## src/rtl/fetch_sequencer.sv

```systemverilog
// Fetch-stage control: merges branch redirects, hazard stalls and a single-level
// interrupt (drain -> redirect -> ISR) into fetch's flush/flush_pc/stall inputs.
module fetch_sequencer #(
  parameter int unsigned            ADDR_WIDTH = 10,
  parameter logic [ADDR_WIDTH-1:0]  ISR_VECTOR = ADDR_WIDTH'(1000)
) (
  input  logic                  clk,
  input  logic                  rst,
  input  logic [ADDR_WIDTH-1:0] pc_in,
  input  logic                  branch_taken,
  input  logic [ADDR_WIDTH-1:0] branch_target,
  input  logic                  hazard_stall,
  input  logic                  pipe_busy,
  input  logic                  irq,
  input  logic                  irq_enable,
  input  logic                  reti,
  output logic                  flush,
  output logic [ADDR_WIDTH-1:0] flush_pc,
  output logic                  stall,
  output logic                  irq_ack,
  output logic                  in_isr,
  output logic [ADDR_WIDTH-1:0] saved_pc,
  output logic [7:0]            drain_cycles
);

  typedef enum logic [1:0] {
    NORMAL = 2'd0,
    IRQ_S1 = 2'd1,
    IRQ_S2 = 2'd2,
    ISR    = 2'd3
  } state_e;

  state_e                state_q, state_d;
  logic [ADDR_WIDTH-1:0] saved_pc_q, saved_pc_d;
  logic [7:0]            cnt_q, cnt_d;
  logic [7:0]            drain_q, drain_d;
  logic                  ack_q, ack_d;
  logic [7:0]            cnt_inc;

  assign cnt_inc = (cnt_q == 8'hFF) ? cnt_q : cnt_q + 8'd1;

  always_comb begin
    state_d    = state_q;
    saved_pc_d = saved_pc_q;
    cnt_d      = cnt_q;
    drain_d    = drain_q;
    ack_d      = 1'b0;
    flush      = 1'b0;
    flush_pc   = '0;
    stall      = 1'b0;

    case (state_q)
      NORMAL: begin
        if (branch_taken) begin
          flush    = 1'b1;
          flush_pc = branch_target;
        end else if (irq && irq_enable) begin
          stall      = 1'b1;
          saved_pc_d = pc_in;
          cnt_d      = '0;
          state_d    = IRQ_S1;
        end else begin
          stall = hazard_stall;
        end
      end
      IRQ_S1: begin
        // A branch resolving while draining becomes the new return address.
        stall = 1'b1;
        cnt_d = cnt_inc;
        if (branch_taken) begin
          flush      = 1'b1;
          flush_pc   = branch_target;
          saved_pc_d = branch_target;
        end else if (!pipe_busy) begin
          drain_d = cnt_inc;
          state_d = IRQ_S2;
        end
      end
      IRQ_S2: begin
        flush    = 1'b1;
        flush_pc = ISR_VECTOR;
        ack_d    = 1'b1;
        state_d  = ISR;
      end
      ISR: begin
        if (reti) begin
          flush    = 1'b1;
          flush_pc = saved_pc_q;
          state_d  = NORMAL;
        end else if (branch_taken) begin
          flush    = 1'b1;
          flush_pc = branch_target;
        end else begin
          stall = hazard_stall;
        end
      end
      default: state_d = NORMAL;
    endcase

    if (rst) begin
      flush    = 1'b0;
      flush_pc = '0;
      stall    = 1'b0;
    end
  end

  always_ff @(posedge clk) begin
    if (rst) begin
      state_q    <= NORMAL;
      saved_pc_q <= '0;
      cnt_q      <= '0;
      drain_q    <= '0;
      ack_q      <= 1'b0;
    end else begin
      state_q    <= state_d;
      saved_pc_q <= saved_pc_d;
      cnt_q      <= cnt_d;
      drain_q    <= drain_d;
      ack_q      <= ack_d;
    end
  end

  assign in_isr       = !rst && (state_q == ISR);
  assign irq_ack      = ack_q;
  assign saved_pc     = saved_pc_q;
  assign drain_cycles = drain_q;

endmodule

```

## config.mk

```make
export PLATFORM = ihp-sg13g2
export DESIGN_NAME = fetch_sequencer
export DESIGN_NICKNAME = d
export VERILOG_FILES = /design/src/rtl/fetch_sequencer.sv
export SDC_FILE = /design/constraint.sdc
export NUM_CORES = 1
export LEC_CHECK = 0
export ABC_CLOCK_PERIOD_IN_PS = 1700
export BUFFER_PORTS_ARGS = -buffer_cell sg13g2_buf_2
export CORE_ASPECT_RATIO = 1.2
export CORE_MARGIN = 25
export CORE_UTILIZATION = 36
export CTS_CLUSTER_SIZE = 7
export DETAILED_ROUTE_END_ITERATION = 8
export PLACE_DENSITY_LB_ADDON = 0.15
export SYNTH_ARGS = -nofsm -noshare
export SYNTH_HDL_FRONTEND = slang
export SYNTH_SLANG_ARGS = --single-unit
```

## constraint.sdc

```tcl
create_clock -name clk -period 1.7 [get_ports clk]
set_input_delay 0.255 -clock clk [delete_from_list [all_inputs] [get_ports clk]]
set_output_delay 0.255 -clock clk [all_outputs]
set_load 0.01 [all_outputs]
```

---- Yosys cells after proc, flatten, opt, wreduce, memory -nomap -nowiden ----
Index checks and enable logic that the tools add are counted.
storage, ports and cells
  word-level logic and storage cells ...... 57
  input bits .............................. 28
  bits in latches ......................... 0
  flip-flop bits (word level) ............. 29
  memories kept ........................... 0
  memory bits (read-only) ................. 0
  memory bits (writable) .................. 0
cells by class
  bitwise gates (word level) .............. 2
  shift operators ......................... 0
  muxes and demuxes ....................... 29
  multipliers ............................. 0
  add/sub/neg operators ................... 1
  divide/modulo/power cells ............... 0
  equality and inequality tests ........... 10
  reductions and logical operators ........ 10
  order comparisons ....................... 0
operators with widths
  cell                                           count
  two-way mux 10 bit                             6
  case mux 10 bit (3 select lines)               1
  two-way mux 8 bit                              3
  case mux 10 bit (2 select lines)               1
  case mux 8 bit (2 select lines)                1
  inequality test 2 bit, second input constant   6
  two-way mux 2 bit                              5
  two-way mux 1 bit                              9
  adder 8 x 1 -> 8 bit, second input constant    1
  == test 8 bit, second input constant           1
  case mux 2 bit (4 select lines)                1
  case mux 1 bit (3 select lines)                2
  AND reduction 3 bit                            2
  AND reduction 5 bit                            1
  == test 2 bit, second input constant           2
  AND reduction 4 bit                            1
  == test 2 x 1 -> 1 bit, second input constant  1
  logical AND 1 bit                              2
  zero test 2 bit                                1
  inverter 1 bit                                 2
  nonzero test 2 bit                             1
  OR reduction 2 bit                             1
  zero test 1 bit                                1

---- Longest topological paths before layout ----
Gate-level depths: netlist of run 1.
  word-level depth ........................ 5
  mapped depth ............................ 7
  gate-level depth less buffers ........... 4

---- Worst setup path after synthesis of run 1 ----
No wires, ideal clock.
  kind .................................... reg2out
  start ................................... register state_q[1]
  end ..................................... output flush_pc[3]
  path buffers ............................ 3
  stages on the path, launching flop included .. 6
  path slack .............................. 0.697 ns
  arrival ................................. 0.748 ns
  path through ............................ dfrbpq_1 > buf_4 > inv_1 > buf_2 > buf_2 > a221oi_1
on the way
  word-level cells in the longest chain between the ends .. 4
  elaborated cells on any way between the ends .. 7
  those cells by class .................... 3 x eq/ne; 2 x mux; 2 x reduce/logical
ends and longest elaborated chain
  what                                                       line  text
  from (decl)                                                33    state_e state_q, state_d;
  from (signal assigned)                                     115   state_q <= state_d;
  == test 2 x 1 -> 1 bit or zero test 2 bit (tied branches)  52    case (state_q)
  OR reduction 2 bit (no line)                               n/a
  case mux 10 bit (3 select lines) (*)                       52
  two-way mux 10 bit (*)                                     100   if (rst) begin
  to (decl)                                                  18    output logic [ADDR_WIDTH-1:0] flush_pc,
Every way passes the cells marked *; elsewhere a longest branch is shown, timed or not.

---- Final worst setup path of run 1 ----
  start ................................... register state_q[1]
  end ..................................... output flush_pc[0]
Same word-level chain as after synthesis.

==> results of run 1 <==
==> worst paths after layout <==
| path | start | to | slack, ns |
|---|---|---|---|
| hold reg to reg | drain_cycles[5]$_SDFFE_PP0P_ | drain_cycles[5]$_SDFFE_PP0P_ | 0.30 |
| setup / recovery | state_q[1]$_SDFFE_PP0P_ | flush_pc[0] | 0.19 |
| hold / removal | rst | saved_pc[0]$_SDFFE_PP0P_ | 0.22 |
| setup reg to reg | state_q[0]$_SDFFE_PP0P_ | drain_cycles[1]$_SDFFE_PP0P_ | 0.36 |
==> registers in the layout, summed over array words and instances, names as in the netlist <==
register / cells
drain_cycles: 8
state_q: 2
cnt_q: 8
irq_ack: 1
saved_pc: 10
==> power by group <==
part / switching (mW) / total (mW) / internal, mW
logic: 0.114 / 0.205 / 0.0906
clock network: 0.173 / 0.372 / 0.198
registers: 0.0152 / 0.977 / 0.961
total: 0.302 / 1.55 / 1.25
==> metrics by stage <==
stage | util (%) | power [mW] | std cells
finish | 47.0 | 1.55 | 338
global route | 47.0 | 1.64 | 338
CTS | 47.0 | 1.57 | 338
global placement | 45.4 | 1.19 | 326
floorplan | - | 1.12 | 264
detailed placement | 45.4 | 1.19 | 326
==> kinds of logic after synthesis <==
kind of cell           count (synthesis)  synth area share [%]
other                                  1                 0.211
AOI/OAI and AO/OA                     58                  17.2
muxes                                 11                  5.79
and+or+nand+nor                      104                  26.5
buffers and inverters                 33                  9.01
DFF                                   29                  41.2
==> cell usage after synthesis <==
library cell	instances
sg13g2_nor3_1	37
sg13g2_dfrbpq_1	29
sg13g2_a21oi_1	27
sg13g2_nor2_1	21
sg13g2_o21ai_1	15
sg13g2_inv_1	13
sg13g2_mux2_1	11
sg13g2_nand2_1	11
sg13g2_buf_1	9
sg13g2_a221oi_1	8
sg13g2_and2_1	7
sg13g2_or2_1	7
sg13g2_nand3_1	5
sg13g2_a22oi_1	4
sg13g2_buf_2	4
sg13g2_buf_8	4
sg13g2_a21o_1	3
sg13g2_buf_4	3
sg13g2_nand2b_1	3
sg13g2_nand4_1	3
sg13g2_nor2b_1	3
sg13g2_nor4_1	3
sg13g2_a21oi_2	1
sg13g2_and4_1	1
sg13g2_nor2_2	1
sg13g2_nor2b_2	1
sg13g2_nor3_2	1
sg13g2_tiehi	1
==> cell usage in the layout, fill, tap and decap left out, types with 3 or more instances in the layout <==
cell	synthesis	final
sg13g2_nor2_1	21	21
sg13g2_nand2_1	11	11
sg13g2_buf_1	9	23
sg13g2_buf_4	3	9
sg13g2_nor4_1	3	3
sg13g2_o21ai_1	15	15
sg13g2_buf_2	4	59
sg13g2_a22oi_1	4	4
sg13g2_nor3_1	37	37
sg13g2_and2_1	7	7
sg13g2_dfrbpq_1	29	29
sg13g2_tiehi	1	29
sg13g2_or2_1	7	7
sg13g2_a21oi_1	27	27
sg13g2_nand4_1	3	3
sg13g2_nor2b_1	3	3
sg13g2_a21o_1	3	3
sg13g2_inv_1	13	16
sg13g2_nand3_1	5	5
sg13g2_a221oi_1	8	8
sg13g2_nand2b_1	3	3
sg13g2_mux2_1	11	11
==> routing by layer <==
metal / vias to the layer above / routed length [um] / global-route usage [%]
Metal2: 808 / 4520 / 13.4
Metal3: 15 / 3730 / 8.74
Metal5: - / 0 / 0
Metal1: 1031 / - / -
Metal4: 0 / 81 / 0
==> final cells by class <==
class	instances	area, um^2	share of cell area [%]
inverter	13	70.8	1.66
clock buffer	9	131	3.07
multi-input combinational	173	1710	40.1
sequential	29	1420	33.4
tie	29	210	4.94
clock inverter	3	16.3	0.383
timing repair buffer	82	702	16.5
==> worst max-delay path: cells and delay by family, from the launching register on <==
family	cells	cell delay, ns
compound gates	1	0.07
buf+inv	1	0.12
flops	1	0.26
simple gates	3	0.59
==> metrics.log, run 1 <==
[metrics] residual antenna-violating net count after detailed routing: 0
[metrics] library cell occupying the most area in the post-synthesis netlist: sg13g2_dfrbpq_1
[metrics] crit path cell chain: nand2_1 -> nor2_1 -> a21oi_1 -> nor3_1 -> buf_2
[metrics] Worst Path Arrival: 1.25 ns
[metrics] Worst Skew: 0.00617 ns
[metrics] leakage power: 309 nW
[metrics] final number of max-transition violations: 0
[metrics] Synth-to-Final Area Change: 23.6%
[metrics] logic depth of the worst register-to-register path: 6
[metrics] max-cap violation count: 0
[metrics] routability congestion estimate from global placement: 0.549
[metrics] areal power density over the cells: 365 mW/mm^2
[metrics] Worst-Margin Slew: 0.271 ns
[metrics] area share of the leading cell type in the synthesized netlist: 41.2%
[metrics] largest buffer count on any clock path: 2
[metrics] antenna fix cells: 0
[metrics] total via count after detailed routing: 1854
[metrics] initial antenna violation count: 0
[metrics] worst slew slack as a fraction of its limit: 89.2%
[metrics] worst IR drop on VDD: 8790 uV
[metrics] synthesized netlist cell count: 236
[metrics] number of buffers added for setup after CTS: 0
[metrics] area of placed instances: 0.00411 mm^2
[metrics] number of warnings printed during yosys synthesis: 1
[metrics] Clk Latency, worst-skew pair: 0.22 ns
[metrics] biggest fanout along the worst timing path: 8
[metrics] clock tree root buffer cell: sg13g2_buf_4
[metrics] post-route minimum period: 1.51 ns
[metrics] maximum frequency from static timing analysis: 0.663 GHz
[metrics] total number of nets in the final design: 365
[metrics] ranking of synthesized cells by area: sg13g2_dfrbpq_1, sg13g2_nor3_1, sg13g2_a21oi_1
[metrics] status: finished, final reports clean
[metrics] H-Tree Level Count: 3
[metrics] global-route wire length before repair: 12800 um
[metrics] residual DRC count: 0
[metrics] sequential fraction of the synthesis area: 41.2%
[metrics] Setup WS post-layout: 0.192 ns
[metrics] detailed-routing iteration count for the pre-antenna-repair pass: 4
[metrics] TritonCTS Buffers: 9
[metrics] DR vias/cell: 5.49
[metrics] slowest cell on the critical path: sg13g2_dfrbpq_1
[metrics] number of buffers inserted by port buffering: 59
[metrics] mean instance size in the synthesized netlist: 14.6 um^2
[metrics] kind of capture point of the worst setup path: output port
[metrics] routed length per placed instance: 24.7 um
[metrics] drt total wl: 8340 um
[metrics] Ports: 60
[metrics] Total GRT Usage: 5.39%
[metrics] Overflow after GRT: 0
[metrics] DRT iter0 DRCs: 94
[metrics] number of stages on the worst hold path: 2
[metrics] Total Neg Setup Slack: 0 ns
[metrics] element type at the critical path start: flip-flop
[metrics] Core Rows: 27
[metrics] area of the core: 0.00906 mm^2
[metrics] HPWL reported at the end of detailed placement: 6780 um
[metrics] Final Cell Area: 0.00426 mm^2
[metrics] Fillers: 597
[metrics] full die area: 0.0219 mm^2
[metrics] Worst Path Class, Setup: flip-flop to output port
[metrics] initial core utilization: 38.0%
[metrics] count of distinct cell types in the synthesized netlist: 28
[metrics] tap cell count: 0
[metrics] vias in the first global route: 2008
[metrics] largest net degree at the start of global routing: 9
[metrics] Final setup viols: 0
[metrics] Die Height: 157 um
[metrics] number of buffers inserted for hold repair after clock tree synthesis: 0
[metrics] DP Worst Slack: 0.364 ns
[metrics] # clock sinks: 29
[metrics] number of storage elements in the synthesis netlist: 29
[metrics] max-fanout violation count: 0
[metrics] PostCTS Resize Cnt: 0
[metrics] critical path data required time: 1.44 ns
[metrics] setup repair after global routing missed its margin: false
[metrics] share of the clock period used by the worst path: 88.7%
[metrics] class of the worst hold path: input pin to flip-flop
[metrics] maximum single-stage delay on the critical path: 0.26 ns
[metrics] count of endpoints failing hold in the final timing report: 0
[metrics] horizontal die dimension: 139 um
[metrics] clock-pin slew on the worst setup and hold paths: 0.04 ns
[metrics] share of layout cells above drive strength 1: 21.3%
[metrics] Synth Cell Area: 0.00345 mm^2
[metrics] smallest hold slack: 0.221 ns
[metrics] TritonCTS clock tree: built
(Power assumes the default switching activity.)
==> run 2, diff against run 1 <==
--- a/config.mk
+++ b/config.mk
@@ -7,9 +7,9 @@
 export LEC_CHECK = 0
 export ABC_CLOCK_PERIOD_IN_PS = 1700
 export BUFFER_PORTS_ARGS = -buffer_cell sg13g2_buf_2
-export CORE_ASPECT_RATIO = 1.2
 export CORE_MARGIN = 25
 export CORE_UTILIZATION = 36
+export CTS_BUF_LIST = sg13g2_buf_2
 export CTS_CLUSTER_SIZE = 7
 export DETAILED_ROUTE_END_ITERATION = 8
 export PLACE_DENSITY_LB_ADDON = 0.15
==> run 2 against run 1 <==
  * Total power decreased by 6.6%
  * Sequential share of layout area rose by 0.53 points
  * First-iteration DRC count fell by 8.5%
  * Global-route usage is essentially flat
  * Clock power fell by 26%
  * Via count increased by 1.7%
  * Core utilization is 1.2 points lower
  * Final area fell by 1.6%
==> metrics.log, run 2 (synthesis gave the netlist of run 1 again) <==
[metrics] Crit Reg-Reg Startpoint: state_q[0]$_SDFFE_PP0P_
[metrics] number of stages on the worst hold path: 2
[metrics] initial core utilization: 37.6%
[metrics] initial antenna violation count: 0
[metrics] combined area of the multi-input logic cells: 0.00171 mm^2
[metrics] post-route minimum period: 1.49 ns
[metrics] number of buffers inserted by port buffering: 59
[metrics] Seq pwr share: 67.0%
[metrics] areal power density over the cells: 346 mW/mm^2
[metrics] # clock sinks: 29
[metrics] PostCTS Resize Cnt: 0
[metrics] max-cap violation count: 0
[metrics] status: finished, final reports clean
[metrics] worst slew slack as a fraction of its limit: 89.3%
[metrics] Core Rows: 25
[metrics] portion of total power attributed to combinational logic: 14.1%
[metrics] Cell Count Post-Placement: 323
[metrics] launch point of the worst hold path: rst
[metrics] Fillers: 601
[metrics] number of buffers inserted for hold repair after clock tree synthesis: 0
[metrics] Worst Path Arrival: 1.23 ns
[metrics] leading cell type in the layout, fill and taps excluded: sg13g2_buf_2
[metrics] biggest fanout along the worst timing path: 8
[metrics] TritonCTS clock tree: built
[metrics] count of endpoints failing hold in the final timing report: 0
[metrics] switch share: 20.3%
[metrics] worst IR drop on VDD: 4350 uV
[metrics] routability congestion estimate from global placement: 0.494
[metrics] clock share of power: 18.9%
[metrics] detailed-routing iteration count for the pre-antenna-repair pass: 4
[metrics] HPWL reported at the end of detailed placement: 6630 um
[metrics] Ports: 60
[metrics] share of the clock period used by the worst path: 87.6%
[metrics] Metal4 wire length: 131 um
[metrics] Worst-Margin Slew: 0.268 ns
[metrics] largest buffer count on any clock path: 2
[metrics] sink of the worst hold path: state_q[0]$_SDFFE_PP0P_
[metrics] clock-pin slew on the worst setup and hold paths: 0.06 ns
[metrics] count of non-filler cells in the finished layout: 335
[metrics] max-fanout violation count: 0
[metrics] total via count after detailed routing: 1885
[metrics] Synth-to-Final Area Change: 21.6%
[metrics] Worst Skew: 0.0118 ns
[metrics] H-Tree Level Count: 3
[metrics] full die area: 0.0219 mm^2
[metrics] logic depth of the worst register-to-register path: 6
[metrics] critical path data required time: 1.44 ns
[metrics] DR vias/cell: 5.63
[metrics] class of the worst hold path: input pin to flip-flop
[metrics] detailed-routing wirelength on Metal2: 4550 um
[metrics] net switching power: 0.294 mW
[metrics] leakage power: 320 nW
[metrics] Final setup viols: 0
[metrics] Internal: 1.16 mW
[metrics] residual DRC count: 0
[metrics] drt total wl: 8230 um
[metrics] setup repair after global routing missed its margin: false
[metrics] kind of capture point of the worst setup path: output port
[metrics] capture instance of the worst register-to-register path: saved_pc[5]$_SDFFE_PP0P_
[metrics] Die Height: 148 um
[metrics] Total GRT Usage: 5.35%
[metrics] global-route wire length before repair: 12700 um
[metrics] Overflow after GRT: 0
[metrics] Total Neg Setup Slack: 0 ns
[metrics] number of buffers added for setup after CTS: 0
[metrics] horizontal die dimension: 148 um
[metrics] maximum frequency from static timing analysis: 0.671 GHz
[metrics] clock tree root buffer cell: sg13g2_buf_2
[metrics] number of flip-flops under the largest register name: 10
[metrics] DRT iter0 DRCs: 86
[metrics] tap cell count: 0
[metrics] share of layout cells above drive strength 1: 22.1%
[metrics] most frequent cells in the layout: sg13g2_buf_2, sg13g2_nor3_1, sg13g2_dfrbpq_1, sg13g2_tiehi, sg13g2_a21oi_1
[metrics] routed length per placed instance: 24.6 um
[metrics] Clk Latency, worst-skew pair: 0.25 ns
[metrics] worst setup slack for register-to-register paths: 0.44 ns
[metrics] residual antenna-violating net count after detailed routing: 0
[metrics] Register Area: 0.00142 mm^2
[metrics] sum of Metal3 wire segment lengths after detailed routing: 3540 um
[metrics] final number of max-transition violations: 0
[metrics] vias in the first global route: 1984
[metrics] element type at the critical path start: flip-flop
[metrics] Worst Path Class, Setup: flip-flop to output port
[metrics] area of the core: 0.00916 mm^2
[metrics] largest net degree at the start of global routing: 9
[metrics] TritonCTS Buffers: 9
[metrics] antenna fix cells: 0
[metrics] total number of nets in the final design: 362
==> run 2: changes by cell type in the layout (fill, tap and decap cells not counted), sizes merged <==
cell,previous run,this run
buf,91,88
==> run 2: worst max path at each step <==
| stage | from | endpoint | slack, ns | depth (start not counted) |
|---|---|---|---|---|
| 2_1_floorplan | state_q[1]$_SDFFE_PP0P_ | flush_pc[3] | 0.70 | 5 |
| 3_3_place_gp | reti | flush_pc[8] | 0.35 | 7 |
| 3_5_place_dp | reti | flush_pc[8] | 0.36 | 7 |
| 4_1_cts | state_q[1]$_SDFFE_PP0P_ | flush_pc[4] | 0.18 | 5 |
| 5_1_grt | state_q[1]$_SDFFE_PP0P_ | flush_pc[4] | 0.03 | 5 |
| 6_report | state_q[1]$_SDFFE_PP0P_ | flush_pc[4] | 0.21 | 5 |
==> run 2: layout make-up <==
class	count	area share, %
clock buffers	9	1.95
inverters	13	1.69
multi-input cells	173	40.7
clock inverters	3	0.390
flip-flops and latches	29	33.9
repair buffers	79	16.3
tie cells	29	5.02
==> run 2: metrics by stage <==
step / hold WS, ns / worst slack [ns] / instance area [um^2] / util, % / power (mW)
final: 0.181 / 0.210 / 4190 / 45.7 / 1.45
after global routing: 0.145 / 0.0343 / 4190 / 45.7 / 1.52
after CTS: 0.161 / 0.183 / 4190 / 45.7 / 1.46
after detailed placement: 0.300 / 0.361 / 4090 / 44.7 / 1.19
after global placement: 0.289 / 0.354 / 4090 / 44.7 / 1.19
after floorplan: 0.303 / 0.697 / 3650 / - / 1.12
==> run 2: worst max-delay path, stage by stage, from the launching register on <==
cell	delay [ns]
sg13g2_dfrbpq_1	0.26
sg13g2_nand2_1	0.19
sg13g2_nor2_1	0.25
sg13g2_a21oi_1	0.08
sg13g2_nor3_1	0.10
sg13g2_buf_2	0.11
==> run 2: power groups by stage <==
stage          Clock, mW  Sequential (mW)  Combinational (mW)
3_3_place_gp           0            0.987               0.204
3_5_place_dp           0            0.987               0.205
2_1_floorplan          0            0.987               0.131
6_report           0.275            0.973               0.204
5_1_grt            0.322            0.974               0.228
4_1_cts            0.286            0.973               0.205
==> run 2: per-layer routing <==
layer   global-route usage (%)  share of wire [%]
Metal4                       0                1.6
Metal2                    13.5                 55
Metal5                       0                  0
Metal3                    8.46                 43
==> run 3, diff against run 2 <==
--- a/config.mk
+++ b/config.mk
@@ -13,6 +13,7 @@
 export CTS_CLUSTER_SIZE = 7
 export DETAILED_ROUTE_END_ITERATION = 8
 export PLACE_DENSITY_LB_ADDON = 0.15
+export REMOVE_ABC_BUFFERS = 1
 export SYNTH_ARGS = -nofsm -noshare
 export SYNTH_HDL_FRONTEND = slang
 export SYNTH_SLANG_ARGS = --single-unit
==> run 3 against run 2 <==
  * Final cell count stayed put
  * Die area stayed put
  * Fmax down 0.44%
  * Largest cell class unchanged
  * Total power increased by 0.12%
  * Worst hold slack better by 0.077 ns
==> metrics.log, run 3 (synthesis gave the netlist of run 1 again) <==
[metrics] count of buffer and inverter cells on the critical path: 2
[metrics] Ports: 60
[metrics] final number of max-transition violations: 0
[metrics] residual antenna-violating net count after detailed routing: 0
[metrics] tap cell count: 0
[metrics] # clock sinks: 29
[metrics] clock-pin slew on the worst setup and hold paths: 0.07 ns
[metrics] area of placed instances: 0.00409 mm^2
[metrics] Total Neg Setup Slack: 0 ns
[metrics] smallest hold slack: 0.258 ns
[metrics] initial core utilization: 37.6%
[metrics] maximum frequency from static timing analysis: 0.668 GHz
[metrics] count of non-filler cells in the finished layout: 335
[metrics] share of layout cells above drive strength 1: 21.5%
[metrics] Setup WS post-layout: 0.204 ns
[metrics] status: finished, final reports clean
[metrics] overall power consumption: 1.45 mW
[metrics] Die Height: 148 um
[metrics] global-route wire length before repair: 12600 um
[metrics] horizontal die dimension: 148 um
[metrics] Clk Latency, worst-skew pair: 0.26 ns
[metrics] DR vias/cell: 5.60
[metrics] Total GRT Usage: 5.37%
[metrics] largest net degree at the start of global routing: 9
[metrics] Overflow after GRT: 0
[metrics] detailed-routing iteration count for the pre-antenna-repair pass: 4
[metrics] residual DRC count: 0
[metrics] share of the core filled with cells in the final layout: 45.7%
[metrics] antenna fix cells: 0
[metrics] biggest fanout along the worst timing path: 7
[metrics] Fillers: 592
[metrics] HPWL reported at the end of detailed placement: 6680 um
[metrics] slowest cell on the critical path: sg13g2_dfrbpq_1
[metrics] Worst Path Class, Setup: flip-flop to output port
[metrics] largest buffer count on any clock path: 2
[metrics] worst IR drop on VDD: 1930 uV
[metrics] areal power density over the cells: 347 mW/mm^2
[metrics] maximum single-stage delay on the critical path: 0.25 ns
[metrics] full die area: 0.0219 mm^2
[metrics] Final setup viols: 0
[metrics] Worst path depth: 6
[metrics] max-fanout violation count: 0
[metrics] crit path cell chain: buf_1 -> nand2b_1 -> a21oi_1 -> or2_1 -> a221oi_1 -> buf_2
[metrics] number of buffers inserted for hold repair after clock tree synthesis: 0
[metrics] TritonCTS clock tree: built
[metrics] most frequent cells in the layout: sg13g2_buf_2, sg13g2_nor3_1, sg13g2_dfrbpq_1, sg13g2_tiehi, sg13g2_a21oi_1
[metrics] Worst path top cell family by delay: buffers and inverters
[metrics] initial antenna violation count: 0
[metrics] PostCTS Resize Cnt: 0
[metrics] kind of capture point of the worst setup path: output port
[metrics] area of the core: 0.00916 mm^2
[metrics] Worst Skew: 0.0178 ns
[metrics] logic depth of the worst register-to-register path: 6
[metrics] DRT iter0 DRCs: 181
[metrics] number of buffers inserted by port buffering: 59
[metrics] Core Rows: 25
[metrics] element type at the critical path start: flip-flop
[metrics] Worst Path Arrival: 1.24 ns
[metrics] number of flip-flops under the largest register name: 10
[metrics] share of the clock period used by the worst path: 88.0%
[metrics] leading cell type in the layout, fill and taps excluded: sg13g2_buf_2
[metrics] Worst-Margin Slew: 0.275 ns
[metrics] number of stages on the worst hold path: 4
[metrics] Cell Count Post-Placement: 323
[metrics] max-cap violation count: 0
[metrics] H-Tree Level Count: 3
[metrics] total via count after detailed routing: 1876
[metrics] DP Worst Slack: 0.285 ns
[metrics] routability congestion estimate from global placement: 0.534
[metrics] leakage power: 321 nW
[metrics] count of endpoints failing hold in the final timing report: 0
[metrics] TritonCTS Buffers: 9
[metrics] Synth-to-Final Area Change: 21.5%
[metrics] vias in the first global route: 1958
[metrics] routed length per placed instance: 24.6 um
[metrics] Final Cell Area: 0.00419 mm^2
[metrics] post-route minimum period: 1.50 ns
[metrics] setup repair after global routing missed its margin: false
[metrics] class of the worst hold path: input pin to flip-flop
[metrics] drt total wl: 8250 um
[metrics] total number of nets in the final design: 362
[metrics] number of buffers added for setup after CTS: 0
[metrics] worst slew slack as a fraction of its limit: 89.0%
[metrics] clock tree root buffer cell: sg13g2_buf_2
[metrics] critical path data required time: 1.44 ns
run 3: path summary, 6_finish.rpt:
check / from / end / slack, ns
worst max-delay path: state_q[0]$_SDFFE_PP0P_ / flush_pc[6] / 0.20
worst min-delay path: pipe_busy / state_q[1]$_SDFFE_PP0P_ / 0.26
worst max register to register: state_q[0]$_SDFFE_PP0P_ / saved_pc[9]$_SDFFE_PP0P_ / 0.41
worst min register to register: drain_cycles[5]$_SDFFE_PP0P_ / drain_cycles[5]$_SDFFE_PP0P_ / 0.30
run 3: worst register-to-register path: stages, from the launching register on:
cell	delay [ns]
sg13g2_dfrbpq_1	0.25
sg13g2_buf_1	0.13
sg13g2_nor2_1	0.17
sg13g2_a21o_1	0.22
sg13g2_buf_1	0.17
sg13g2_a21oi_1	0.10
sg13g2_nor3_1	0.11
run 3: power by group:
group          switching (mW)  internal [mW]  total (mW)
clock                   0.170          0.109       0.279
sequential             0.0162          0.957       0.973
combinational           0.111         0.0894       0.201
total                   0.297           1.16        1.45
run 3: cell type report:
cell class | count | area, um^2 | share of cell area (%)
sequential | 29 | 1420 | 33.9
multi-input combinational | 173 | 1710 | 40.8
inverter | 13 | 70.8 | 1.69
tie | 29 | 210 | 5.03
clock inverter | 3 | 16.3 | 0.390
timing repair buffer | 79 | 680 | 16.2
clock buffer | 9 | 81.6 | 1.95
run 3: routing by layer:
metal	vias to the layer above	wire [um]	GRT usage (%)
Metal2	818	4680	14.0
Metal5	-	0	0
Metal3	36	3390	8.14
Metal4	0	183	0
Metal1	1022	-	-
